===== src/rtl/serial_vault.sv =====
// Bit-serial unlock vault: shifts a key in while cs is low, evaluates it on cs high,
// streams a secret once unlocked. Optional macro SERIAL_VAULT_ONESHOT_EN relocks after one read frame.
module serial_vault #(
  parameter int                    KEY_W          = 32,
  parameter logic [KEY_W-1:0]      KEY            = 32'h1337beef,
  parameter int                    SECRET_W       = 256,
  parameter logic [SECRET_W-1:0]   SECRET         = '0,
  parameter int                    MAX_TRIES      = 3,
  parameter int                    LOCKOUT_CYCLES = 1024
) (
  input  logic clk,
  input  logic rst,
  input  logic cs,
  input  logic i,
  output logic o,
  output logic unlocked,
  output logic lockout
);

  localparam int CW = $clog2(KEY_W + 2);
  localparam int LW = $clog2(LOCKOUT_CYCLES + 1);
  localparam int FW = (MAX_TRIES > 1) ? $clog2(MAX_TRIES) : 1;

  localparam logic [CW-1:0] CNT_KEY   = CW'(KEY_W);
  localparam logic [CW-1:0] CNT_MAX   = CW'(KEY_W + 1);
  localparam logic [FW-1:0] FAIL_LAST = FW'(MAX_TRIES - 1);
  localparam logic [LW-1:0] LCNT_INIT = LW'(LOCKOUT_CYCLES);

  typedef enum logic [1:0] {
    ST_LOCKED   = 2'd0,
    ST_UNLOCKED = 2'd1,
    ST_LOCKOUT  = 2'd2
  } state_t;

  state_t              r_state;
  logic [KEY_W-1:0]    r_shift;
  logic [SECRET_W-1:0] r_secret;
  logic [CW-1:0]       r_bitcnt;
  logic [FW-1:0]       r_fails;
  logic [LW-1:0]       r_lcnt;

  logic [SECRET_W-1:0] w_secret_nxt;
  logic                w_match;

  // Shift written as a wide right shift so a one-bit secret still elaborates.
  assign w_secret_nxt = SECRET_W'({i, r_secret} >> 1);
  assign w_match      = (r_bitcnt == CNT_KEY) && (r_shift == KEY);

  always_ff @(posedge clk) begin
    if (rst) begin
      r_state  <= ST_LOCKED;
      r_shift  <= '0;
      r_secret <= SECRET;
      r_bitcnt <= '0;
      r_fails  <= '0;
      r_lcnt   <= '0;
    end else if (r_state == ST_LOCKOUT) begin
      r_lcnt <= r_lcnt - LW'(1);
      if (r_lcnt == LW'(1))
        r_state <= ST_LOCKED;
    end else if (!cs) begin
      r_shift  <= {i, r_shift[KEY_W-1:1]};
      r_secret <= w_secret_nxt;
      r_bitcnt <= (r_bitcnt == CNT_MAX) ? r_bitcnt : r_bitcnt + CW'(1);
    end else begin
      r_shift  <= '0;
      r_bitcnt <= '0;
      r_secret <= SECRET;
      if (r_bitcnt != '0) begin
        if (r_state == ST_LOCKED) begin
          if (w_match) begin
            r_state <= ST_UNLOCKED;
            r_fails <= '0;
          end else if (r_fails == FAIL_LAST) begin
            r_state <= ST_LOCKOUT;
            r_lcnt  <= LCNT_INIT;
            r_fails <= '0;
          end else begin
            r_fails <= r_fails + FW'(1);
          end
        end
`ifdef SERIAL_VAULT_ONESHOT_EN
        else begin
          r_state <= ST_LOCKED;
        end
`endif
      end
    end
  end

  // LOCKED echoes the key register on purpose; it is part of the puzzle.
  always_comb begin
    o = 1'b0;
    case (r_state)
      ST_UNLOCKED: o = r_secret[0];
      ST_LOCKED:   o = r_shift[0];
      default:     o = 1'b0;
    endcase
  end

  assign unlocked = (r_state == ST_UNLOCKED);
  assign lockout  = (r_state == ST_LOCKOUT);

endmodule


===== config.mk =====
export PLATFORM = ihp-sg13g2
export DESIGN_NAME = serial_vault
export DESIGN_NICKNAME = d
export VERILOG_FILES = /design/src/rtl/serial_vault.sv
export SDC_FILE = /design/constraint.sdc
export NUM_CORES = 1
export LEC_CHECK = 0
export BUFFER_PORTS_ARGS = -buffer_cell sg13g2_buf_2
export CAP_MARGIN = 25
export CELL_PAD_IN_SITES_DETAIL_PLACEMENT = 1
export CELL_PAD_IN_SITES_GLOBAL_PLACEMENT = 2
export CORE_ASPECT_RATIO = 0.6
export CORE_MARGIN = 20
export CORE_UTILIZATION = 46
export DETAILED_ROUTE_END_ITERATION = 16
export HOLD_SLACK_MARGIN = 0.03
export PLACE_DENSITY = 0.9
export SYNTH_ARGS = -nofsm -noshare
export SYNTH_HDL_FRONTEND = slang
export SYNTH_SLANG_ARGS = --single-unit

===== constraint.sdc =====
create_clock -name clk -period 2 [get_ports clk]
set_clock_uncertainty 0.05 [all_clocks]
set_input_delay 0.1 -clock clk [delete_from_list [all_inputs] [get_ports clk]]
set_output_delay 0.1 -clock clk [all_outputs]
set_load 0.02 [all_outputs]

==> flow_summary.ini, run 1 <==
[status]
status = completed

[sta]
slew_headroom_pct = 89.97
max_freq_ghz = 0.6016
drv_slew = 0
setup_viol = 0
final_hold_viol_count = 0
drv_fanout = 0
grt_setup_unrepaired = false
tightest_slew_ns = 0.2514
final.setup.tns_ns = 0
fin_crit_ns = 1.662
fin_crit_sh_pct = 83.12

[clock_tree]
numClockSinks = 277
postCtsSetupRepairBufs = 0
clk_pin_slew_ns = 0.02
cts.path.max_buffers = 3
clk_latency_ns = 0.27
cts_tree = done
h-tree-depth = 3
cts_root_buf = buf_16
numCtsBuffers = 44

[synthesis]
ys.flop_type = dfrbpq_1
synth.distinct_cells = 35
netlist_top_cells_count = dfrbpq_1 (277), nand2_1 (268), nand3_1 (266), a21oi_1 (265), buf_1 (75)
syn_inst = 1318
synthTopCellsByArea = dfrbpq_1 (60%), nand3_1 (11%), a21oi_1 (11%)
ys_ff_latch = 277
syn_area_sq_um = 22580
netlist.area_leader.share_pct = 60.09
synth.most_common_cell = dfrbpq_1
ys_seq_area_share_pct = 60.09
avgSynthCellArea_sq_um = 17.13
synth_top_area_cell = dfrbpq_1
yosys_warnings = 1

[floorplanning]
die_w_um = 326.1
start_util_pct = 47.54
core_sq_um = 47500
core.rowCount = 44
die_h_um = 211.6
dieArea_sq_um = 69000
io-pin-count = 7
n_tap_cell = 0

[setup_path]
critPathLaunchType = flop
max_stage_delay_ns = 0.25
reg2reg_depth = 7
worst_ep_required_time_ns = 1.85
cp_cell_sequence = nand2b_1, inv_8, buf_1, buf_2, buf_1, buf_2
crit_path_top_delay_cell = nand2b_1
arrival_ns = 1.51
path_class = flop to output pin
endpoint_kind = output pin
cp_max_fo = 8

[global_routing]
grt_pass1_wl_um = 67540
grt_max_degree = 9
gr-usage-all-layers_pct = 7.798
antenna_found_initial = 0
overflow = 0
first_global_vias = 10940

[power]
p_leak_nw = 1229
peakVddDrop_mv = 8.054
power_density_nw_per_um2 = 479.2

[finish]
syn_to_final_growth_pct = 20.71
fillCellCount = 3116
stdcell_area_sq_um = 27260
nets = 1717
antenna_cells = 0
postLayoutCoreUtil_pct = 57.39
drive_gt1_share_pct = 4.543

[detailed_routing]
num_vias = 9786
dr.pass1.iters = 4
viasPerCell = 5.699
drt-initial-drc-count = 344
wl_um = 40150
drc_errors = 0
antenna_left = 0
post_drt_wl_per_cell_um = 23.38

[placed_design]
globalplace.congestion = 0.4579
numPortBuffers = 6
placed_cell_area_sq_um = 25000
hpwl_um = 29120

[worst_hold_path]
hold_class = input pin to flop
whs_path_depth = 4

[flow_run]
max_cap_violations = 0
## layer usage
layer	global-route usage (%)	routed length (um)	up-vias
Metal5	0	0	-
Metal4	0	206	0
Metal3	13.28	18740	52
Metal2	18.44	21200	4453
Metal1	-	-	5281
## state kept, by name, indices dropped and copies added (netlist names)
| name | count |
|---|---|
| r_shift | 32 |
| r_state | 2 |
| r_secret | 224 |
| r_bitcnt | 6 |
| r_fails | 2 |
| r_lcnt | 11 |
## per-stage QoR
step	setup WS, ns	hold WS, ns	total power [mW]	cells
floorplan	0.8049	0.1684	7.730	1594
global placement	0.4627	0.2310	7.795	1666
detailed placement	0.3723	0.2351	7.799	1666
CTS	0.2878	0.07349	13.13	1717
global route	0.2065	0.1045	13.39	1717
finish	0.3377	0.1094	13.06	1717
## cells by family after synthesis
family,after synthesis,synth area share [%]
flip-flops,277,60.09
AND/OR/NAND/NOR,613,22.95
buffers and inverters,137,5.029
XOR/XNOR,5,0.3214
AO/OA/AOI/OAI,285,11.58
other,1,0.03214
## path summary, 6_finish.rpt
path / endpoint / slack [ns] / start
max: lockout / 0.34 / r_state[1]
min reg2reg: r_secret[119] / 0.24 / r_secret[119]
min: r_bitcnt[3] / 0.11 / cs
max reg2reg: r_secret[128] / 0.34 / r_state[1]
## layout by cell type (no fill, tap or decap), types with 2 or more instances in the layout
cell type / Yosys / final
a21o_1: 5 / 5
a21oi_1: 265 / 265
a22oi_1: 3 / 3
and2_1: 4 / 4
and4_1: 3 / 3
buf_1: 75 / 180
buf_16: 0 / 49
buf_2: 41 / 14
buf_4: 6 / 2
dfrbpq_1: 277 / 277
inv_1: 11 / 11
nand2_1: 268 / 268
nand2b_1: 11 / 11
nand3_1: 266 / 266
nand4_1: 5 / 5
nor2_1: 13 / 13
nor2b_1: 4 / 4
nor3_1: 15 / 15
nor4_1: 9 / 9
nor4_2: 3 / 3
o21ai_1: 11 / 11
or2_1: 2 / 2
or4_1: 3 / 3
or4_2: 2 / 2
tiehi: 1 / 277
xnor2_1: 3 / 3
xor2_1: 2 / 2
## area by class of cell
cell class / instances / area [sq um] / area share, %
Sequential cell: 277 / 13570 / 49.78
Clock buffer: 50 / 2246 / 8.240
Timing Repair Buffer: 197 / 1479 / 5.424
Multi-Input combinational cell: 903 / 7871 / 28.87
Inverter: 13 / 85.28 / 0.3128
Tie cell: 277 / 2010 / 7.374
## repair_timing
item / 4_1_cts / 5_1_grt
endpoints found under the setup margin: 0 / 0
hold buffers: 1 / 0
gates resized for setup: 0 / 0
endpoints found under the hold margin: 1 / 0
## power breakdown
group / internal, mW / switching, mW / total (mW)
clock network: 3.60 / 1.71 / 5.31
registers: 7.51 / 0.00324 / 7.52
logic: 0.0416 / 0.193 / 0.235
total: 11.2 / 1.91 / 13.1
## worst max-delay path, delay by kind of cell (launching register included)
family,cells,cell delay (ns)
buffers and inverters,5,0.75
AND/OR/NAND/NOR,1,0.25
flip-flops,1,0.24
Power figures use the tool's default switching activity.
==> inputs of run 2 (changes only) <==
- CORE_UTILIZATION: 46 -> 43
- PLACE_DENSITY: 0.9 -> 0.85
- clock period: 2 -> 1.7 ns (I/O delays scaled with it)
==> run 2 against run 1 <==
Compared with the run above: first-iteration DRC count is 12% lower; hold slack worse by 0.044 ns; cell count is 0.87% higher; critical path type is now flop to flop.
==> flow_summary.ini, run 2 (synthesized netlist as in run 1, its figures left out) <==
[sta]
fin_crit_ns = 1.526
slew_headroom_pct = 89.32
setup_viol = 0
hold_slack_ns = 0.06512
max_freq_ghz = 0.6555
fin_crit_sh_pct = 89.74
drv_fanout = 0
final.setup.tns_ns = 0
tightest_slew_ns = 0.2678
final_hold_viol_count = 0
drv_slew = 0
grt_setup_unrepaired = false

[setup_path]
reg2reg_depth = 7
path_class = flop to flop
reg2reg_to = r_secret[37]
rr_startpoint = r_state[1]
cp-startpoint = r_state[1]
worst_ep_required_time_ns = 1.78
reg2reg_slack_ns = 0.17
cp_max_fo = 8
arrival_ns = 1.61
endpoint_kind = flop
critPathLaunchType = flop

[finish]
mostFrequentLayoutCells = dfrbpq_1 (277), tiehi (277), nand2_1 (268)
antenna_cells = 0
largest_reg_flops = 224
drive_gt1_share_pct = 5.139
syn_to_final_growth_pct = 21.43
fillCellCount = 3376
largestRegisters = r_secret (224), r_shift (32), r_lcnt (11)
max_flop_register = r_secret
nets = 1732

[worst_hold_path]
whs_path_depth = 3
min-delay-start = cs
hold_class = input pin to flop
holdPathEnd = r_bitcnt[1]

[status]
status = completed

[clock_tree]
h-tree-depth = 3
cts_tree = done
cts.path.max_buffers = 3
cts_root_buf = buf_16
clk_latency_ns = 0.26
clk_pin_slew_ns = 0.02
numCtsBuffers = 44
numClockSinks = 277

[detailed_routing]
drt-initial-drc-count = 302
wl_um = 38720
dr.pass1.iters = 4
num_vias = 9731
viasPerCell = 5.618
drc_errors = 0
post_drt_wl_per_cell_um = 22.35
antenna_left = 0

[floorplanning]
die_w_um = 335.9
start_util_pct = 43.93
core_sq_um = 51410
core.rowCount = 46
io-pin-count = 7
dieArea_sq_um = 73050
die_h_um = 217.5
n_tap_cell = 0

[placed_design]
hpwl_um = 28450
numPortBuffers = 6
globalplace.congestion = 0.4575

[global_routing]
antenna_found_initial = 0
first_global_vias = 10900
grt_max_degree = 9
gr-usage-all-layers_pct = 7.030
grt_pass1_wl_um = 65410
overflow = 0

[power]
p_leak_nw = 1467
finalPower_mw = 15.34
power_density_nw_per_um2 = 559.4
peakVddDrop_mv = 15.52

[flow_run]
max_cap_violations = 0
==> run 2: cell count changes in the layout (fill, tap and decap cells not counted) <==
cell           change
buf_2             +10
dlygate4sd3_1      +1
buf_4              -1
buf_1              +3
buf_8              +2
==> run 2: power by group <==
part	switching (mW)	total, mW	internal (mW)
clock network	1.98	6.22	4.23
logic	0.226	0.280	0.0539
registers	0.00402	8.84	8.84
==> run 2: per-layer routing <==
metal / wire length, um / track usage [%] / vias to the layer above
Metal5: 5 / 0 / -
Metal4: 198 / 0 / 2
Metal3: 18220 / 12.23 / 37
Metal2: 20290 / 16.26 / 4386
Metal1: - / - / 5306
==> run 2: metrics by stage <==
step	worst slack (ns)	std cells	area [sq um]	util (%)
2_1_floorplan	0.5049	1594	24590	-
3_3_place_gp	0.2192	1680	25140	48.91
3_5_place_dp	0.1482	1680	25140	48.91
4_1_cts	0.1511	1732	27420	53.34
5_1_grt	0.03281	1732	27420	53.34
6_report	0.1745	1732	27420	53.34
==> run 2: worst max-delay path by stage <==
stage                               end  slack [ns]  cells past startpoint
after floorplan               r_lcnt[5]        0.50                      6
after global placement     r_secret[21]        0.22                      7
after detailed placement   r_secret[38]        0.15                      7
after CTS                  r_secret[38]        0.15                      7
after global routing      r_secret[204]        0.03                      7
final                      r_secret[37]        0.17                      7
==> run 2: what timing repair did <==
item | 4_1_cts | 5_1_grt
setup buffers | 0 | 0
endpoints found under the setup margin | 0 | 0
hold buffers | 2 | 0
hold endpoints to repair | 2 | 0
gates resized for setup | 0 | 0
==> run 2: final cells by class <==
type | count | area (sq um) | share of cell area (%)
timing repair buffer | 212 | 1640 | 5.981
sequential | 277 | 13570 | 49.48
tie | 277 | 2010 | 7.331
multi-input combinational | 903 | 7871 | 28.70
inverter | 13 | 85.28 | 0.3110
clock buffer | 50 | 2246 | 8.191
==> run 2: critical path, cell delays in order (launching register included) <==
cell	delay, ns
dfrbpq_1	0.22
nand2b_1	0.16
buf_1	0.20
buf_1	0.22
buf_1	0.15
buf_1	0.19
nand3_1	0.12
a21oi_1	0.09
==> inputs of run 3 (changes only) <==
- BUFFER_PORTS_ARGS: -buffer_cell sg13g2_buf_2 -> not set
- DONT_BUFFER_PORTS: not set -> 1
- PLACE_DENSITY: 0.85 -> 0.84
==> run 3 against run 2 <==
Compared with the run above: the flow now finishes with violations (negative hold slack); fmax decreased by 3.1%; cell count decreased by 0.40%; sequential cell count unchanged; via count decreased by 0.45%.
==> flow_summary.ini, run 3 (synthesized netlist as in run 1, its figures left out) <==
[finish]
drive_gt1_share_pct = 4.638
largestRegisters = r_secret (224), r_shift (32), r_lcnt (11)
syn_to_final_growth_pct = 23.36
antenna_cells = 0
largest_reg_flops = 224
nets = 1725
mostFrequentLayoutCells = dfrbpq_1 (277), tiehi (277), nand2_1 (268)
max_flop_register = r_secret

[power]
peakVddDrop_mv = 20.48
power_density_nw_per_um2 = 547.6
p_leak_nw = 1461
finalPower_mw = 15.26

[floorplanning]
die_h_um = 217.5
start_util_pct = 43.93
n_tap_cell = 0
core.rowCount = 46
dieArea_sq_um = 73050
die_w_um = 335.9
core_sq_um = 51410
io-pin-count = 7

[placed_design]
hpwl_um = 25480
globalplace.congestion = 0.4584
numPortBuffers = 0

[detailed_routing]
wl_um = 39030
drt-metal2-wl_um = 21270
num_vias = 9687
antenna_left = 0
route.metal4.wl_um = 111
drc_errors = 0
dr_wl_metal3_um = 17650
drt-initial-drc-count = 421
post_drt_wl_per_cell_um = 22.63
dr.pass1.iters = 4
viasPerCell = 5.616

[global_routing]
antenna_found_initial = 0
grt_pass1_wl_um = 65330
first_global_vias = 10740
overflow = 0
gr-usage-all-layers_pct = 7.088
grt_max_degree = 280

[setup_path]
cp_max_fo = 8
worst_ep_required_time_ns = 1.80
timing.critical_path.buf_inv = 4
path_class = flop to flop
endpoint_kind = flop
cp_cell_sequence = nand2b_2, inv_8, buf_2, buf_1, nor3_1, a22oi_1, nor2_1, dlygate4sd3_1
arrival_ns = 1.67
crit_path_top_delay_cell = dlygate4sd3_1
max_stage_delay_ns = 0.38
critPathLaunchType = flop
path_delay_family = buffers and inverters

[clock_tree]
clk_latency_ns = 0.27
h-tree-depth = 3
cts_tree = done
holdBufCountCts = 54
clk_pin_slew_ns = 0.02
numCtsBuffers = 44
cts.path.max_buffers = 3
cts_root_buf = buf_16
numClockSinks = 277

[sta]
final_hold_viol_count = 218
grt_setup_unrepaired = false
fin_crit_sh_pct = 92.58
final.setup.tns_ns = 0
max_freq_ghz = 0.6354
tightest_slew_ns = 0.2778
drv_fanout = 0
drv_slew = 0
hold_slack_ns = -0.1550
slew_headroom_pct = 88.92
fin_crit_ns = 1.574
setup_viol = 0

[flow_run]
max_cap_violations = 0

[status]
violations = negative hold slack
status = complete, but fails checks

[worst_hold_path]
hold_class = input pin to flop
## run 3: report_power, final
| group | internal, mW | switching (mW) |
|---|---|---|
| Combinational | 0.0347 | 0.156 |
| Clock | 4.23 | 1.99 |
| Sequential | 8.84 | 0.00404 |
## run 3: through the flow
stage	setup slack, ns	util, %	hold slack [ns]	area, sq um	std cells
after global placement	0.3146	48.04	0.1673	24700	1619
final	0.1261	54.19	-0.1550	27860	1725
after detailed placement	0.1551	48.06	0.1644	24710	1620
after global routing	0.008177	54.19	-0.08754	27860	1725
after floorplan	0.5049	-	0.1534	24590	1594
after CTS	0.008812	54.14	-0.1066	27840	1724
## run 3: worst reg2reg max path: cells and delay by family (launching register included)
kind	cells	stage delay, ns
AOI/OAI and AO/OA	1	0.10
buffers and inverters	4	0.77
DFF	1	0.25
and+or+nand+nor	3	0.30
## run 3: cell type report
type                       instances  area [sq um]
fill                            3330         23550
sequential                       277         13570
multi-input combinational        903          7880
clock buffer                      50          2246
timing repair buffer             205          2067
tie                              277          2010
inverter                          13         85.28
## run 3: per-layer routing
layer | up-vias | global-route usage, % | part of all wire, %
Metal3 | 34 | 11.96 | 45
Metal2 | 4366 | 16.85 | 54
Metal5 | - | 0 | 0
Metal1 | 5287 | - | -
Metal4 | 0 | 0 | 0.28
## run 3: timing repair
action	4_1_cts	5_1_grt
hold endpoints to repair	261	164
setup endpoints to repair	0	28
setup buffers	0	0
gates resized for setup	0	5
## run 3: final timing paths
path              slack [ns]    startpoint  cells past startpoint       endpoint
setup / recovery        0.13    r_state[1]                      8    r_bitcnt[3]
hold / removal         -0.15           rst                      1  r_secret[135]
setup reg to reg        0.13    r_state[1]                      8    r_bitcnt[3]
hold reg to reg         0.24  r_secret[19]                      2   r_secret[19]
